## src/rtl/led_pattern_gen.sv

```systemverilog
// Mode-selectable LED pattern generator (blink/count/chase/ping-pong) stepped by a programmable prescaler.
// tick and leds are registered together; `define LED_PWM_EN adds brightness gating with one extra cycle on leds.
module led_pattern_gen #(
   parameter int N_LEDS      = 8,
   parameter int DIV_W       = 26,
   parameter int DEFAULT_DIV = 25000000
) (
   input  logic              clk,
   input  logic              rst,
   input  logic              enable,
   input  logic [1:0]        mode,
   input  logic              div_load,
   input  logic [DIV_W-1:0]  div_value,
`ifdef LED_PWM_EN
   input  logic [3:0]        brightness,
`endif
   output logic              tick,
   output logic [N_LEDS-1:0] leds
);

   localparam logic [1:0] MODE_BLINK = 2'b00;
   localparam logic [1:0] MODE_COUNT = 2'b01;
   localparam logic [1:0] MODE_CHASE = 2'b10;
   localparam logic [1:0] MODE_PING  = 2'b11;
   localparam logic       DIR_LEFT   = 1'b0;
   localparam logic       DIR_RIGHT  = 1'b1;

   logic [DIV_W-1:0]  cnt_q, cnt_d;
   logic [DIV_W-1:0]  div_q, div_d;
   logic              tick_q, tick_d;
   logic [N_LEDS-1:0] pat_q, pat_d;
   logic [1:0]        mode_q, mode_d;
   logic              dir_q, dir_d;

   logic [N_LEDS-1:0] nxt_pat;
   logic              nxt_dir;
   logic [N_LEDS-1:0] seed_pat;

   always_ff @(posedge clk or posedge rst) begin
      if (rst) begin
         cnt_q  <= '0;
         div_q  <= DIV_W'(DEFAULT_DIV);
         tick_q <= 1'b0;
         pat_q  <= '0;
         mode_q <= MODE_BLINK;
         dir_q  <= DIR_LEFT;
      end else begin
         cnt_q  <= cnt_d;
         div_q  <= div_d;
         tick_q <= tick_d;
         pat_q  <= pat_d;
         mode_q <= mode_d;
         dir_q  <= dir_d;
      end
   end

   // Pattern advance within the current mode; a single LED cannot move, so ping-pong holds.
   always_comb begin
      nxt_pat = pat_q;
      nxt_dir = dir_q;
      case (mode_q)
         MODE_BLINK: nxt_pat = ~pat_q;
         MODE_COUNT: nxt_pat = pat_q + N_LEDS'(1);
         MODE_CHASE: nxt_pat = (pat_q << 1) | (pat_q >> (N_LEDS - 1));
         MODE_PING: begin
            if (N_LEDS > 1) begin
               if (dir_q == DIR_LEFT) begin
                  if (pat_q[N_LEDS-1]) begin
                     nxt_dir = DIR_RIGHT;
                     nxt_pat = pat_q >> 1;
                  end else begin
                     nxt_pat = pat_q << 1;
                  end
               end else begin
                  if (pat_q[0]) begin
                     nxt_dir = DIR_LEFT;
                     nxt_pat = pat_q << 1;
                  end else begin
                     nxt_pat = pat_q >> 1;
                  end
               end
            end
         end
         default: nxt_pat = pat_q;
      endcase
   end

   always_comb begin
      seed_pat = N_LEDS'(1);
      case (mode)
         MODE_BLINK: seed_pat = '1;
         MODE_COUNT: seed_pat = '0;
         default:    seed_pat = N_LEDS'(1);
      endcase
   end

   // A divisor load outranks everything and restarts the step period from zero.
   always_comb begin
      cnt_d  = cnt_q;
      div_d  = div_q;
      tick_d = 1'b0;
      pat_d  = pat_q;
      mode_d = mode_q;
      dir_d  = dir_q;
      if (div_load) begin
         div_d = (div_value == '0) ? DIV_W'(1) : div_value;
         cnt_d = '0;
      end else if (enable) begin
         if (cnt_q == div_q - DIV_W'(1)) begin
            cnt_d  = '0;
            tick_d = 1'b1;
            if (mode != mode_q) begin
               mode_d = mode;
               pat_d  = seed_pat;
               dir_d  = DIR_LEFT;
            end else begin
               pat_d = nxt_pat;
               dir_d = nxt_dir;
            end
         end else begin
            cnt_d = cnt_q + DIV_W'(1);
         end
      end
   end

   assign tick = tick_q;

`ifdef LED_PWM_EN
   logic [3:0]        pwm_q;
   logic [N_LEDS-1:0] leds_q;

   always_ff @(posedge clk or posedge rst) begin
      if (rst) begin
         pwm_q  <= 4'd0;
         leds_q <= '0;
      end else begin
         pwm_q  <= pwm_q + 4'd1;
         leds_q <= pat_q & {N_LEDS{pwm_q < brightness}};
      end
   end

   assign leds = leds_q;
`else
   assign leds = pat_q;
`endif

endmodule

```

## config.mk

```make
export PLATFORM = ihp-sg13g2
export DESIGN_NAME = led_pattern_gen
export DESIGN_NICKNAME = d
export VERILOG_FILES = /design/src/rtl/led_pattern_gen.sv
export SDC_FILE = /design/constraint.sdc
export NUM_CORES = 1
export LEC_CHECK = 0
export ABC_AREA = 1
export BUFFER_PORTS_ARGS = -buffer_cell sg13g2_buf_4
export CAP_MARGIN = 20
export CORE_MARGIN = 20
export CORE_UTILIZATION = 55
export CTS_BUF_LIST = sg13g2_buf_8
export CTS_CLUSTER_DIAMETER = 120
export DETAILED_ROUTE_END_ITERATION = 8
export PLACE_DENSITY = 0.8
export SYNTH_ARGS = -nofsm -noshare
export SYNTH_HDL_FRONTEND = slang
export SYNTH_SLANG_ARGS = --single-unit
```

## constraint.sdc

```tcl
create_clock -name clk -period 2.66 [get_ports clk]
set_clock_uncertainty 0.2 [all_clocks]
set_input_delay 0.133 -clock clk [delete_from_list [all_inputs] [get_ports clk]]
set_output_delay 0.133 -clock clk [all_outputs]
set_load 0.05 [all_outputs]
```

## ihp-sg13g2_excerpts/config.mk

```make
# Some lines of ihp-sg13g2/config.mk
# A value set with ?= is a default, which the design's own settings replace.
export DONT_USE_CELLS += \
sg13g2_lgcp_1 \
sg13g2_sighold \
sg13g2_slgcp_1 \
sg13g2_dfrbp_2
export IO_PLACER_V ?= Metal2
export IO_PLACER_H ?= Metal3
export CORE_MARGIN ?= 17.5
export PLACE_DENSITY ?= 0.65
export MIN_ROUTING_LAYER    ?= Metal2
export MAX_ROUTING_LAYER    ?= Metal5
```

## ihp-sg13g2_excerpts/tech.lef

```lef
# Some lines of ihp-sg13g2/lef/sg13g2_tech.lef
LAYER Metal2
  TYPE ROUTING ;
  DIRECTION VERTICAL ;
  PITCH 0.48 ;
  WIDTH 0.20 ;
END Metal2
LAYER Metal3
  TYPE ROUTING ;
  DIRECTION HORIZONTAL ;
  PITCH 0.42 ;
  WIDTH 0.20 ;
END Metal3
LAYER Metal4
  TYPE ROUTING ;
  DIRECTION VERTICAL ;
  PITCH 0.48 ;
  WIDTH 0.20 ;
END Metal4
LAYER Metal5
  TYPE ROUTING ;
  DIRECTION HORIZONTAL ;
  PITCH 0.42 ;
  WIDTH 0.20 ;
END Metal5
# Some lines of ihp-sg13g2/lef/sg13g2_stdcell.lef
SITE CoreSite
  CLASS CORE ;
  SIZE 0.48 BY 3.78 ;
END CoreSite
```

## ihp-sg13g2_excerpts/setRC.tcl

```tcl
# Some lines of ihp-sg13g2/setRC.tcl
# kohm/um and pF/um, for estimates until the routed wires are extracted.
set_layer_rc -layer Metal2 -resistance 2.53519E-03 -capacitance 1.69121E-04
set_layer_rc -layer Metal3 -resistance 1.54329E-03 -capacitance 1.82832E-04
set_layer_rc -layer Metal4 -resistance 6.31424E-04 -capacitance 1.66454E-04
set_layer_rc -layer Metal5 -resistance 6.84051E-04 -capacitance 8.57431E-05
set_wire_rc -signal -resistance 2.07259E-03 -capacitance 1.73072E-04
set_wire_rc -clock -resistance 2.48603E-03 -capacitance 1.44812E-04
```

## ihp-sg13g2_excerpts/cells.lib

```liberty
/* An excerpt, not the whole library; the values are those that the flow read. It holds, for a
   selection of cell families, the type with the most instances after synthesis (run 1). Some cells
   of the worst setup path after synthesis (run 1) are included. Some of that path's arcs have their
   delay table, with only the index points near the path's slews and loads. The other tables are
   samples, cut to their first index points. Everything else is left out. */
/* ihp-sg13g2/lib/sg13g2_stdcell_typ_1p20V_25C.lib */
library (sg13g2_stdcell_typ_1p20V_25C) {
  delay_model : table_lookup;
  capacitive_load_unit (1,pf);
  leakage_power_unit : "1pW";
  time_unit : "1ns";
  voltage_unit : "1V";
  input_threshold_pct_fall : 50;
  input_threshold_pct_rise : 50;
  nom_temperature : 25;
  nom_voltage : 1.2;
  output_threshold_pct_fall : 50;
  output_threshold_pct_rise : 50;
  slew_lower_threshold_pct_fall : 20;
  slew_lower_threshold_pct_rise : 20;
  slew_upper_threshold_pct_fall : 80;
  slew_upper_threshold_pct_rise : 80;
  operating_conditions (sg13g2_stdcell_typ_1p20V_25C) {
    process : 1;
    temperature : 25;
    voltage : 1.2;
  }
  lu_table_template (TIMING_DELAY_7x7ds1) {
    variable_1 : input_net_transition;
    variable_2 : total_output_net_capacitance;
  }
  power_lut_template (passive_POWER_7x1ds1) {
    variable_1 : input_transition_time;
  }
  cell (sg13g2_a21oi_1) {
    area : 9.072;
    pin (Y) {
      direction : "output";
      function : "!((A1*A2)+B1)";
      timing () {
        related_pin : "A1";
        timing_sense : negative_unate;
        timing_type : combinational;
        cell_fall (TIMING_DELAY_7x7ds1) {
          index_1 ("0.0186, 0.0966");
          index_2 ("0.001, 0.0234, 0.039");
          values ( \
            "0.0394872, 0.134277, 0.198303", \
            "0.0686326, 0.176287, 0.240891" \
          );
        }
      }
    }
    pin (A1) {
      direction : "input";
      capacitance : 0.00301392;
    }
    pin (A2) {
      direction : "input";
      capacitance : 0.00304949;
    }
    pin (B1) {
      direction : "input";
      capacitance : 0.00287829;
    }
  }
  cell (sg13g2_buf_4) {
    area : 14.5152;
    pin (X) {
      direction : "output";
      function : "A";
      timing () {
        related_pin : "A";
        timing_sense : positive_unate;
        timing_type : combinational;
        cell_rise (TIMING_DELAY_7x7ds1) {
          index_1 ("0.0186, 0.0966");
          index_2 ("0.001, 0.0936");
          values ( \
            "0.0708627, 0.146472", \
            "0.112562, 0.189354" \
          );
        }
      }
    }
    pin (A) {
      direction : "input";
      capacitance : 0.00370215;
    }
  }
  cell (sg13g2_dfrbpq_1) {
    area : 48.9888;
    cell_leakage_power : 510.516;
    pin (Q) {
      direction : "output";
      function : "IQ";
      timing () {
        related_pin : "CLK";
        timing_sense : non_unate;
        timing_type : rising_edge;
        cell_rise (TIMING_DELAY_7x7ds1) {
          index_1 ("0.0186, 0.0966");
          index_2 ("0.001, 0.0234, 0.039");
          values ( \
            "0.156312, 0.221556, 0.264872", \
            "0.193883, 0.259702, 0.303134" \
          );
        }
      }
    }
    pin (CLK) {
      direction : "input";
      capacitance : 0.00276968;
      internal_power () {
        rise_power (passive_POWER_7x1ds1) {
          index_1 ("0.0186, 0.0966");
          values ( \
            "0.0110468, 0.0106605" \
          );
        }
      }
    }
    pin (D) {
      direction : "input";
      capacitance : 0.00141962;
    }
    pin (RESET_B) {
      direction : "input";
      capacitance : 0.00508666;
    }
    ff (IQ,IQN) {
      clear : "RESET_B'";
      clocked_on : "CLK";
      next_state : "D";
    }
  }
  cell (sg13g2_inv_1) {
    area : 5.4432;
    cell_leakage_power : 63.0032;
    pin (Y) {
      direction : "output";
      function : "!(A)";
    }
    pin (A) {
      direction : "input";
      capacitance : 0.00286745;
    }
  }
  cell (sg13g2_nand2_1) {
    area : 7.2576;
    cell_leakage_power : 81.2456;
    pin (Y) {
      direction : "output";
      function : "!(A*B)";
      timing () {
        related_pin : "A";
        timing_sense : negative_unate;
        timing_type : combinational;
        cell_fall (TIMING_DELAY_7x7ds1) {
          index_1 ("0.0186, 0.0966, 0.174");
          index_2 ("0.001, 0.0234, 0.039");
          values ( \
            "0.0301493, 0.124142, 0.187883", \
            "0.0529312, 0.165599, 0.230177", \
            "0.0657727, 0.201198, 0.27019" \
          );
        }
      }
    }
    pin (A) {
      direction : "input";
      capacitance : 0.00288593;
    }
    pin (B) {
      direction : "input";
      capacitance : 0.00297812;
    }
  }
  cell (sg13g2_nand2_2) {
    area : 10.8864;
    pin (Y) {
      direction : "output";
      function : "!(A*B)";
      timing () {
        related_pin : "A";
        timing_sense : negative_unate;
        timing_type : combinational;
        cell_fall (TIMING_DELAY_7x7ds1) {
          index_1 ("0.0186, 0.0966, 0.174, 0.3294");
          index_2 ("0.001, 0.0468");
          values ( \
            "0.027759, 0.128487", \
            "0.0486642, 0.169885", \
            "0.0604594, 0.205843", \
            "0.0763355, 0.262417" \
          );
        }
      }
    }
    pin (A) {
      direction : "input";
      capacitance : 0.00559162;
    }
    pin (B) {
      direction : "input";
      capacitance : 0.00571313;
    }
  }
  cell (sg13g2_nor2b_1) {
    area : 9.072;
    pin (Y) {
      direction : "output";
      function : "!(A+!B_N)";
      timing () {
        related_pin : "A";
        timing_sense : negative_unate;
        timing_type : combinational;
        cell_rise (TIMING_DELAY_7x7ds1) {
          index_1 ("0.0186, 0.0966");
          index_2 ("0.001, 0.0234");
          values ( \
            "0.035322, 0.168088", \
            "0.0582541, 0.20336" \
          );
        }
      }
    }
    pin (A) {
      direction : "input";
      capacitance : 0.00292348;
    }
    pin (B_N) {
      direction : "input";
      capacitance : 0.00226593;
    }
  }
  cell (sg13g2_o21ai_1) {
    area : 9.072;
    pin (Y) {
      direction : "output";
      function : "!((A1+A2)*B1)";
      timing () {
        related_pin : "A2";
        timing_sense : negative_unate;
        timing_type : combinational;
        cell_fall (TIMING_DELAY_7x7ds1) {
          index_1 ("0.0186, 0.0966, 0.174");
          index_2 ("0.001, 0.0234");
          values ( \
            "0.0393224, 0.133673", \
            "0.0625656, 0.168741", \
            "0.0752713, 0.197652" \
          );
        }
      }
    }
    pin (A1) {
      direction : "input";
      capacitance : 0.00337155;
    }
    pin (A2) {
      direction : "input";
      capacitance : 0.0033406;
    }
    pin (B1) {
      direction : "input";
      capacitance : 0.00320963;
    }
  }
}
```

# [Word level (Yosys, flattened, before mapping)]
# Index checks and enable logic that the tools add are counted.
[totals] reg_bits=64 input_bits=32 out_inout_bits=9 elab_cells=44
[op_classes] n_addsub=3 eq_ne=6 mux=18 n_bitwise=3 n_reduce_logical=8
[ops] cell="$mux 26" count=4
[ops] cell="$mux 8" count=4
[ops] cell="$pmux 8 s4" count=1
[ops] cell="$add 26x1->26 const B" count=1
[ops] cell="$eq 26x26->1" count=1
[ops] cell="$logic_not 26->1" count=1
[ops] cell="$sub 26x1->26 const B" count=1
[ops] cell="$pmux 8 s2" count=1
[ops] cell="$add 8x1->8 const B" count=1
[ops] cell="$mux 1" count=8
[ops] cell="$not 8->8" count=1
[ops] cell="$or 8x1->8" count=1
[ops] cell="$reduce_and 4->1" count=2
[ops] cell="$eq 2x1->1 const B" count=2
[ops] cell="$eq 2x2->1 const B" count=2
[ops] cell="$logic_not 2->1" count=2
[ops] cell="$reduce_bool 2->1" count=2
[ops] cell="$reduce_and 3->1" count=1
[ops] cell="$ne 2x2->1" count=1
[ops] cell="$not 1->1" count=1

# [Logic depth before layout (Yosys ltp)]
# Gate-level depths: netlist (run 1).
[logic_depth] word_depth=5 mapped_depth=28 depth_no_buf=27

# [Least setup slack after synthesis (run 1)]
# No wires, ideal clock.
[synth_timing] kind="reg-to-reg" startpoint="register cnt_q[0]" endpoint="register cnt_q[25]" setup_ns=0.122 arrival_time_ns=2.408 required_ns=2.338 slack_ns=-0.071 path_stages_with_launch=29 n_path_buf=1 path_cell_list="dfrbpq_1 buf_4 nand2_2 nor2_2 nand2_2 nor2b_1 nand2_2 nor2b_2 nand2_2 nor2b_1 nand2_2 nor2_1 nand2_1 nor2_1 nand2_1 nor2b_1 nand2_1 nor2_1 nand2_2 nor2b_1 nand2_1 nor2b_1 nand2_1 nor2b_1 nand2_1 nor2_1 a21oi_1 nand2_1 o21ai_1"
[synth_between] elab_chain_cells=4
[synth_lines] item="start: declaration" line="28" text="logic [DIV_W-1:0] cnt_q, cnt_d;"
[synth_lines] item="start signal: assignment" line="48" text="cnt_q <= cnt_d;"
[synth_lines] item="$add 26x1->26 / $eq 26x26->1 (equally long branches)" line="121, 109"
[synth_lines] item="$mux 26 *" line="109" text="if (cnt_q == div_q - DIV_W'(1)) begin"
[synth_lines] item="$mux 26 *" line="108" text="end else if (enable) begin"
[synth_lines] item="$mux 26 *" line="105" text="if (div_load) begin"
# Mark *: on every way between the ends. The rest lies on a longest branch, timed or not. The select of a mux whose other input is x is not followed.
# A chain may end at the register's enable or synchronous reset.

# [Worst setup path in the final report (run 1)]
[layout_timing] startpoint="register div_q[4]" endpoint="register pat_q[2] (netlist: leds[2])"
[layout_between] elab_chain_cells=3
[layout_lines] item="start: declaration" line="29" text="logic [DIV_W-1:0] div_q, div_d;"
[layout_lines] item="start signal: assignment" line="42" text="div_q <= DIV_W'(DEFAULT_DIV);"
[layout_lines] item="start signal: assignment" line="49" text="div_q <= div_d;"
[layout_lines] item="$sub 26x1->26" line="109"
[layout_lines] item="$eq 26x26->1" line="109"
[layout_lines] item="$reduce_and 3->1 (no source line)"
[layout_lines] item="end signal: assignment" line="51" text="pat_q <= pat_d;"
[layout_lines] item="end: declaration" line="31" text="logic [N_LEDS-1:0] pat_q, pat_d;"
# Every way passes these cells.

# [The excerpt's cells in the synthesized netlist (run 1)]
[synth_cells_by_type] lib_cell="nand2_1" count=148 area_um2=1074.1
[synth_cells_by_type] lib_cell="dfrbpq_1" count=64 area_um2=3135.3
[synth_cells_by_type] lib_cell="inv_1" count=53 area_um2=288.5
[synth_cells_by_type] lib_cell="o21ai_1" count=33 area_um2=299.4
[synth_cells_by_type] lib_cell="nand2_2" count=32 area_um2=348.4
[synth_cells_by_type] lib_cell="a21oi_1" count=27 area_um2=244.9
[synth_cells_by_type] lib_cell="nor2b_1" count=10 area_um2=90.7
[synth_cells_by_type] lib_cell="buf_4" count=4 area_um2=58.1
[synth_cells_by_type] lib_cell="types not in the excerpt (23)" count=217 area_um2=2365.9
[synth_cells_by_type] lib_cell="total" count=588 area_um2=7905.2

# [Cell delays on the worst setup path before layout (run 1)]
# No wires, ideal clock.
[synth_path_start] kind="reg-to-reg" launch_clock_arrival_ns=0.0000
[synth_arcs] lib_cell="dfrbpq_1" pins="CLK to Q" edges="rise to rise" input_transition_ns=0.0000 load_cap_pF=0.0039 arc_delay_ns=0.1557 t_out_ns=0.1557
[synth_arcs] lib_cell="buf_4" pins="A to X" edges="rise to rise" input_transition_ns=0.0281 load_cap_pF=0.0230 arc_delay_ns=0.0939 t_out_ns=0.2496
[synth_arcs] lib_cell="nand2_2" pins="A to Y" edges="rise to fall" input_transition_ns=0.0403 load_cap_pF=0.0105 arc_delay_ns=0.0557 t_out_ns=0.3053
[synth_arcs] lib_cell="nor2_2" pins="B to Y" edges="fall to rise" input_transition_ns=0.0501 load_cap_pF=0.0108 arc_delay_ns=0.0716 t_out_ns=0.3769
[synth_arcs] lib_cell="nand2_2" pins="A to Y" edges="rise to fall" input_transition_ns=0.0669 load_cap_pF=0.0079 arc_delay_ns=0.0578 t_out_ns=0.4347
[synth_arcs] lib_cell="nor2b_1" pins="A to Y" edges="fall to rise" input_transition_ns=0.0444 load_cap_pF=0.0108 arc_delay_ns=0.1027 t_out_ns=0.5374
[synth_arcs] lib_cell="nand2_2" pins="A to Y" edges="rise to fall" input_transition_ns=0.1098 load_cap_pF=0.0106 arc_delay_ns=0.0769 t_out_ns=0.6143
[synth_arcs] lib_cell="nor2b_2" pins="A to Y" edges="fall to rise" input_transition_ns=0.0586 load_cap_pF=0.0108 arc_delay_ns=0.0720 t_out_ns=0.6863
[synth_arcs] lib_cell="nand2_2" pins="A to Y" edges="rise to fall" input_transition_ns=0.0686 load_cap_pF=0.0079 arc_delay_ns=0.0583 t_out_ns=0.7447
[synth_arcs] lib_cell="nor2b_1" pins="A to Y" edges="fall to rise" input_transition_ns=0.0446 load_cap_pF=0.0109 arc_delay_ns=0.1035 t_out_ns=0.8482
[synth_arcs] lib_cell="nand2_2" pins="A to Y" edges="rise to fall" input_transition_ns=0.1106 load_cap_pF=0.0079 arc_delay_ns=0.0698 t_out_ns=0.9179
[synth_arcs] lib_cell="nor2_1" pins="B to Y" edges="fall to rise" input_transition_ns=0.0517 load_cap_pF=0.0081 arc_delay_ns=0.0891 t_out_ns=1.0070
[synth_arcs] lib_cell="(+5 left out)"
[synth_arcs] lib_cell="nor2_1" pins="B to Y" edges="fall to rise" input_transition_ns=0.0682 load_cap_pF=0.0108 arc_delay_ns=0.1113 t_out_ns=1.5644
[synth_arcs] lib_cell="nand2_2" pins="A to Y" edges="rise to fall" input_transition_ns=0.1126 load_cap_pF=0.0079 arc_delay_ns=0.0702 t_out_ns=1.6346
[synth_arcs] lib_cell="nor2b_1" pins="A to Y" edges="fall to rise" input_transition_ns=0.0520 load_cap_pF=0.0080 arc_delay_ns=0.0885 t_out_ns=1.7231
[synth_arcs] lib_cell="nand2_1" pins="A to Y" edges="rise to fall" input_transition_ns=0.0894 load_cap_pF=0.0079 arc_delay_ns=0.0851 t_out_ns=1.8082
[synth_arcs] lib_cell="nor2b_1" pins="A to Y" edges="fall to rise" input_transition_ns=0.0678 load_cap_pF=0.0080 arc_delay_ns=0.0939 t_out_ns=1.9021
[synth_arcs] lib_cell="nand2_1" pins="A to Y" edges="rise to fall" input_transition_ns=0.0918 load_cap_pF=0.0079 arc_delay_ns=0.0860 t_out_ns=1.9881
[synth_arcs] lib_cell="nor2b_1" pins="A to Y" edges="fall to rise" input_transition_ns=0.0682 load_cap_pF=0.0080 arc_delay_ns=0.0941 t_out_ns=2.0822
[synth_arcs] lib_cell="nand2_1" pins="A to Y" edges="rise to fall" input_transition_ns=0.0919 load_cap_pF=0.0079 arc_delay_ns=0.0860 t_out_ns=2.1681
[synth_arcs] lib_cell="nor2_1" pins="B to Y" edges="fall to rise" input_transition_ns=0.0682 load_cap_pF=0.0060 arc_delay_ns=0.0812 t_out_ns=2.2493
[synth_arcs] lib_cell="a21oi_1" pins="A1 to Y" edges="rise to fall" input_transition_ns=0.0759 load_cap_pF=0.0029 arc_delay_ns=0.0696 t_out_ns=2.3189
[synth_arcs] lib_cell="nand2_1" pins="B to Y" edges="fall to rise" input_transition_ns=0.0475 load_cap_pF=0.0035 arc_delay_ns=0.0439 t_out_ns=2.3628
[synth_arcs] lib_cell="o21ai_1" pins="A2 to Y" edges="rise to fall" input_transition_ns=0.0335 load_cap_pF=0.0014 arc_delay_ns=0.0456 t_out_ns=2.4084
[synth_capture] arrival_time_ns=2.4084 required_ns=2.3377 slack_ns=-0.0707

==> flow_summary_export.csv, run 1 <==
group,metric,value,unit
sta,finalSetupViolCount,37,
sta,relSlewSlack,84.48,%
global_route,grt_pass1_wl,26940,µm
global_route,grt_pass1_vias,4372,
sta,worstMarginPinSlew,0.3893,ns
route,vias_per_cell,5.989,
die,start_util,56.45,%
route,wl_per_cell,22.17,µm
die,fp.dieW,159.9,µm
final_layout,fin_nets,787,
synthesis,synth.distinct_cells,31,
placement,gp_congestion,0.5272,
global_route,grt_use_metal3,12.73,%
synthesis,synth_area_leaders,"dfrbpq_1 40%, nand2_1 14%, nand3_1 7.3%, xnor2_1 6.8%, nand2_2 4.4%",
clock_network,cts_num_sinks,64,
sta,setup_ws,-0.09286,ns
power_and_ir_drop,power.density,229.7,nW/µm²
route,dr.pass1.iters,4,
critical_path,required,2.55,ns
die,row_count,31,
die,ios,41,
global_route,grt_usage,8.909,%
power_and_ir_drop,peakVddDrop,6960,µV
final_layout,drive_gt1_share,18.59,%
synthesis,syn_inst,588,
sta,slew_viol_final,0,
placement,dp.final_hpwl,11930,µm
final_layout,fillers,625,
critical_path,worstPathMaxFanout,8,
critical_path,cpMaxStageDelayCell,"dfrbpq_2",
final_layout,n_antenna_cell,0,
route,num_vias,4510,
clock_network,htree_levels,4,
critical_path,path_class,"register to register",
synthesis,ys_seq_elements,64,
synthesis,syn_avg_cell_area,13.44,µm²
synthesis,synth-warning-count,1,
synthesis,syn_nets,620,
die,die_y,159.9,µm
route,wl,16690,µm
critical_path,startpoint_type,"register",
placement,port_buffers,40,
run_status,violations,"max-fanout violations, negative setup slack",
critical_path,critical-path-max-stage-delay,0.20,ns
die,tap_cells,0,
synthesis,synth_top_area_share,39.66,%
clock_network,insertion_delay,0.22,ns
sta,hold_violations,0,
global_route,grt-ovfl-total,0,
sta,fmax,363.3,MHz
synthesis,yosys.area.top_type,"dfrbpq_1",
final_layout,fin_area,10050,µm²
clock_network,clk_pin_slew,0.03,ns
clock_network,cts_tree,"done",
final_layout,syn_to_final_growth,27.15,%
sta,timing.final.crit_period,2.753,ns
power_and_ir_drop,leakagePower,325.2,nW
synthesis,synth.most_common_cell,"nand2_1",
route,drt_iter0_markers,256,
clock_network,cts_root_buf,"buf_8",
critical_path,cp_common_cell,"buf_1",
sta,rsz0062_at_grt,"true",
route,postRouteAntennaNets,0,
min_path,hold_path_class,"input pin to asynchronous set/reset pin",
global_route,use_metal4,0.08856,%
critical_path,worstPathArrival,2.64,ns
clock_network,cts_max_path_buffers,2,
sta,post-route-period-util,103.5,%
run_status,status,"complete, but fails checks",
route,drc,0,
clock_network,cts_buffers,17,
placement,place_ws,-0.09231,ns
die,core_area,14010,µm²
global_route,grt_util_metal2,24.25,%
global_route,grt_max_degree,17,
global_route,antenna_found_initial,0,
die,die-area,25560,µm²
synthesis,yosysSeqAreaShare,39.66,%
global_route,top_usage_layer,"Metal2",
sta,finalSetupTns,-2.401,ns
job,cap_viol_max_count,0,
synthesis,yosys-top-cells-count,"148 x nand2_1, 64 x dfrbpq_1, 64 x nand3_1",
critical_path,endpoint_kind,"register",
sta,drv_fanout,1,
synthesis,synth_flop_cell,"dfrbpq_1",
synthesis,syn_area,7905,µm²
placement,placed_area,8696,µm²
==> final timing paths <==
check                          start   endpoint  slack (ns)  depth (start not counted)
hold reg to reg            mode_q[1]  mode_q[1]        0.09                          2
hold / removal                   rst   cnt_q[2]        0.01                          2
max in group asynchronous        rst  div_q[21]        1.50                          5
setup / recovery            div_q[4]    leds[2]       -0.09                         28
min in group clk            div_load  cnt_q[24]        0.05                          4
setup reg to reg            div_q[4]    leds[2]       -0.09                         28
==> layer usage <==
metal	wire (µm)	vias up	share of wire [%]
Metal5	8	-	0.048
Metal4	779	4	4.7
Metal3	6647	168	40
Metal2	9255	2025	55
Metal1	-	2313	-
==> sequential cells by signal, summed over array words and instances (netlist names) <==
signal	cells
cnt_q	26
dir_q	1
div_q	26
leds	8
mode_q	2
tick	1
==> placed cells by master, fill, tap and decap left out, types with 2 or more instances in the layout <==
master	Yosys	layout
nor4_1	5	5
xnor2_1	37	37
xor2_1	6	6
dfrbpq_2	0	3
a22oi_1	3	3
nand2b_1	5	5
nor2_1	38	33
mux2_1	3	3
buf_2	1	9
buf_4	4	40
inv_2	1	2
or4_1	2	2
nor2b_1	10	5
buf_1	10	79
buf_8	3	22
nand4_1	13	13
a21oi_1	27	26
nor3_2	5	7
nand3_1	64	64
dfrbpq_1	64	61
nand2_1	148	140
inv_1	53	52
nor2b_2	1	6
nand2_2	32	40
nor2_2	4	9
nor3_1	10	8
o21ai_1	33	33
dlygate4sd3_1	0	34
==> repair_timing <==
action / in CTS / in global routing
setup buffers: 25 / 5
hold buffers: 34 / 0
pin swaps: 14 / 24
gates resized for setup: 26 / 14
endpoints found under the hold margin: 29 / 0
endpoints found under the setup margin: 36 / 38
==> critical path: cells and delay by family (launching register included) <==
family / cells / cell delay [ns]
AOI/OAI and AO/OA: 1 / 0.08
buffers and inverters: 11 / 0.81
and+or+nand+nor: 16 / 1.33
DFF: 1 / 0.20
==> cell families (layout without fill, tap and decap cells) <==
kind of cell / count (synthesis) / in the layout / share of synthesized area [%]
XOR/XNOR: 43 / 43 / 7.895
AND/OR/NAND/NOR: 339 / 339 / 36.56
flip-flops: 64 / 64 / 39.66
AO/OA/AOI/OAI: 65 / 65 / 7.642
multiplexers: 3 / 3 / 0.6886
buffers and inverters: 74 / 239 / 7.551
==> power by group <==
| group | internal (mW) | switching, mW | total (mW) |
|---|---|---|---|
| clock | 0.463 | 0.268 | 0.732 |
| sequential | 1.33 | 0.0222 | 1.36 |
| combinational | 0.107 | 0.113 | 0.221 |
==> layout make-up <==
| cell class | instances | area, µm² | share of cell area (%) |
|---|---|---|---|
| sequential | 64 | 3141 | 31.25 |
| inverter | 54 | 297.6 | 2.960 |
| multi-input combinational | 450 | 4258 | 42.36 |
| timing repair buffer | 168 | 1954 | 19.44 |
| clock buffer | 17 | 401.0 | 3.989 |
==> stage by stage <==
step | hold slack, ns | cells | utilization [%] | power (mW)
after global placement | 0.07727 | 675 | 62.09 | 1.529
after detailed placement | 0.08681 | 675 | 62.09 | 1.537
after floorplan | 0.005227 | 588 | - | 1.473
after CTS | 0.02048 | 748 | 71.18 | 2.305
after global routing | 0.009985 | 753 | 71.77 | 2.374
final | 0.01083 | 753 | 71.77 | 2.309
Note: power is estimated with default switching activity, not from simulation.
==> run 2, diff against run 1 <==
--- a/config.mk
+++ b/config.mk
@@ -5,7 +5,6 @@
 export SDC_FILE = /design/constraint.sdc
 export NUM_CORES = 1
 export LEC_CHECK = 0
-export ABC_AREA = 1
 export BUFFER_PORTS_ARGS = -buffer_cell sg13g2_buf_4
 export CAP_MARGIN = 20
 export CORE_MARGIN = 20
@@ -13,7 +12,8 @@
 export CTS_BUF_LIST = sg13g2_buf_8
 export CTS_CLUSTER_DIAMETER = 120
 export DETAILED_ROUTE_END_ITERATION = 8
-export PLACE_DENSITY = 0.8
+export GPL_ROUTABILITY_DRIVEN = 0
+export PLACE_DENSITY = 0.79
 export SYNTH_ARGS = -nofsm -noshare
 export SYNTH_HDL_FRONTEND = slang
 export SYNTH_SLANG_ARGS = --single-unit
==> constraint.sdc (replaced) <==
create_clock -name clk -period 2.66 [get_ports clk]
set_clock_uncertainty 0.2 [all_clocks]
set_input_delay 0.266 -clock clk [delete_from_list [all_inputs] [get_ports clk]]
set_output_delay 0.266 -clock clk [all_outputs]
set_load 0.05 [all_outputs]
==> flow_summary_export.csv, run 2 <==
group,metric,value,unit
final_layout,finish.utilization,65.09,%
sta,finalSetupViolCount,0,
power_and_ir_drop,power.density,257.0,nW/µm²
critical_path,r2r-start,"div_q[1]",
clock_network,cts_root_buf,"buf_8",
clock_network,htree_levels,4,
critical_path,reg2reg_depth,11,
power_and_ir_drop,switching_power,455.7,µW
synthesis,synth-warning-count,1,
die,fp.dieW,162.7,µm
synthesis,synth.most_common_cell,"dfrbpq_1",
critical_path,cpLargestDelayFamily,"simple AND/OR/NAND/NOR gates",
sta,post-route-period-util,93.77,%
synthesis,synth.distinct_cells,34,
die,die-area,26460,µm²
synthesis,synth_flop_cell,"dfrbpq_1",
final_layout,layout_commonest_cell,"dfrbpq_1",
clock_network,clk_pin_slew,0.03,ns
critical_path,endpoint_kind,"register",
critical_path,critical_path.endpoint,"leds[1]",
run_status,violations,"max-fanout violations",
clock_network,cts_num_sinks,64,
critical_path,r2r_end,"leds[1]",
die,row_count,31,
final_layout,drive_gt1_share,10.95,%
critical_path,cp-startpoint,"div_q[1]",
route,wl,16670,µm
route,vias_per_cell,6.954,
clock_network,cts_buffers,17,
power_and_ir_drop,leakagePower,368.5,nW
power_and_ir_drop,peakVddDrop,3276,µV
global_route,grt_pass1_vias,4224,
critical_path,cpMaxStageDelayCell,"a221oi_1",
synthesis,syn_nets,598,
critical_path,critical-path-max-stage-delay,0.25,ns
final_layout,fin_area,9335,µm²
critical_path,required,2.56,ns
global_route,grt-ovfl-total,0,
critical_path,worstPathArrival,2.39,ns
synthesis,synth_area_leaders,"dfrbpq_1 38%, mux2_1 8.1%, nand3_1 4.6%, nand4_1 3.9%, nor2_1 3.8%",
run_status,status,"complete, but fails checks",
sta,fmax,400.9,MHz
power_and_ir_drop,sw_frac_of_total,18.99,%
critical_path,worstPathMaxFanout,8,
clock_network,cts_max_path_buffers,2,
route,postRouteAntennaNets,0,
synthesis,syn_inst,566,
critical_path,path_class,"register to register",
sta,timing.final.crit_period,2.494,ns
die,core_area,14340,µm²
synthesis,yosysSeqAreaShare,37.88,%
route,drt_iter0_markers,303,
min_path,hold_path_class,"input pin to register",
global_route,grt_usage,8.635,%
critical_path,startpoint_type,"register",
route,wl_per_cell,26.46,µm
synthesis,ys_seq_elements,64,
power_and_ir_drop,clkPwrFrac,30.8,%
synthesis,syn_area,8277,µm²
critical_path,timing.reg2reg.setup_slack,0.17,ns
sta,worstMarginPinSlew,0.3956,ns
die,die_y,162.7,µm
die,start_util,57.71,%
job,cap_viol_max_count,0,
clock_network,insertion_delay,0.22,ns
power_and_ir_drop,pwr-share-comb,10.7,%
critical_path,path_buf_inv,3,
placement,dp.final_hpwl,12710,µm
die,ios,41,
route,num_vias,4381,
synthesis,yosys.area.top_type,"dfrbpq_1",
sta,drv_fanout,1,
sta,slew_viol_final,0,
synthesis,syn_avg_cell_area,14.62,µm²
clock_network,cts_tree,"done",
synthesis,yosys-top-cells-count,"64 x dfrbpq_1, 43 x nor2_1, 42 x buf_1, 42 x nand3_1, 40 x nand2_1",
synthesis,synth_top_area_share,37.88,%
sta,relSlewSlack,84.22,%
final_layout,syn_to_final_growth,12.78,%
global_route,antenna_found_initial,0,
min_path,hp-start,"div_value[10]",
placement,placed_area,8773,µm²
final_layout,layout_common_cells,"64 x dfrbpq_1, 47 x buf_1, 42 x nor2_1, 42 x nand3_1",
final_layout,n_antenna_cell,0,
route,dr.pass1.iters,4,
final_layout,fillers,718,
sta,hold_violations,0,
global_route,grt_max_degree,17,
critical_path,cp_cell_sequence,"nor4_2 -> buf_1 -> nand3_1 -> nor3_2 -> nand3_1 -> a221oi_1 -> nand4_1 -> buf_2 -> nor2_2 -> buf_1 -> mux2_1",
global_route,grt_pass1_wl,26630,µm
power_and_ir_drop,seqPwrFrac,58.5,%
route,drc,0,
placement,port_buffers,40,
final_layout,fin_nets,664,
critical_path,cp.depth,11,
power_and_ir_drop,p_int,1.943,mW
die,tap_cells,0,
run 2: final cells by class:
| cell class | instances | area, µm² | area share (%) |
|---|---|---|---|
| Sequential cell | 64 | 3135 | 33.59 |
| Inverter | 36 | 196.0 | 2.099 |
| Multi-Input combinational cell | 414 | 4514 | 48.36 |
| Timing Repair Buffer | 99 | 1089 | 11.66 |
| Clock buffer | 17 | 401.0 | 4.295 |
run 2: per-layer routing:
| metal | vias to the layer above | wire length (µm) | GRT usage (%) |
|---|---|---|---|
| Metal4 | 2 | 1011 | 0.3295 |
| Metal3 | 177 | 7167 | 13.22 |
| Metal1 | 2184 | - | - |
| Metal5 | - | 5 | 0 |
| Metal2 | 2018 | 8486 | 22.09 |
run 2: logic make-up after synthesis:
kind of cell | after synthesis | synth area share, %
compound gates | 79 | 9.528
xor+xnor | 28 | 4.911
buf+inv | 88 | 7.760
flops | 64 | 37.88
mux | 37 | 8.111
simple gates | 270 | 31.81
run 2: stage by stage:
step	total power [mW]	instances	setup slack (ns)	hold WS [ns]	setup TNS, ns
floorplan	1.577	566	0.5199	0.09001	0
global placement	1.648	603	0.2761	0.1067	0
detailed placement	1.657	603	0.02693	0.1165	0
CTS	2.409	628	0.02096	0.02428	0
global route	2.479	630	-0.0005598	0.01241	-0.0005598
finish	2.400	630	0.1658	0.03949	0
run 2: worst min path at each step:
stage                           end  cells after the start
final                     div_q[10]                      2
after global routing      div_q[25]                      2
after CTS                  div_q[7]                      2
after detailed placement  div_q[23]                      2
after global placement     cnt_q[3]                      2
after floorplan           div_q[23]                      2
run 2: worst reg2reg max path, stage by stage, from the launching register on:
cell and delay, ns:
dfrbpq_1 0.22, nor4_2 0.22, buf_1 0.21, nand3_1 0.17, nor3_2 0.17, nand3_1 0.12, a221oi_1 0.25, nand4_1 0.13
buf_2 0.12, nor2_2 0.09, buf_1 0.25, mux2_1 0.22
run 2: repair_timing:
action                                  in CTS  in global routing
hold buffers                                 8                  0
endpoints found under the setup margin       0                 23
gates resized for setup                      0                  2
hold endpoints to repair                     9                  0
setup buffers                                0                  2
run 2: power groups by stage:
stage	combinational, mW	clock (mW)	sequential (mW)
global route	0.282	0.788	1.41
global placement	0.238	0	1.41
CTS	0.254	0.751	1.40
detailed placement	0.244	0	1.41
floorplan	0.181	0	1.40
finish	0.258	0.739	1.40
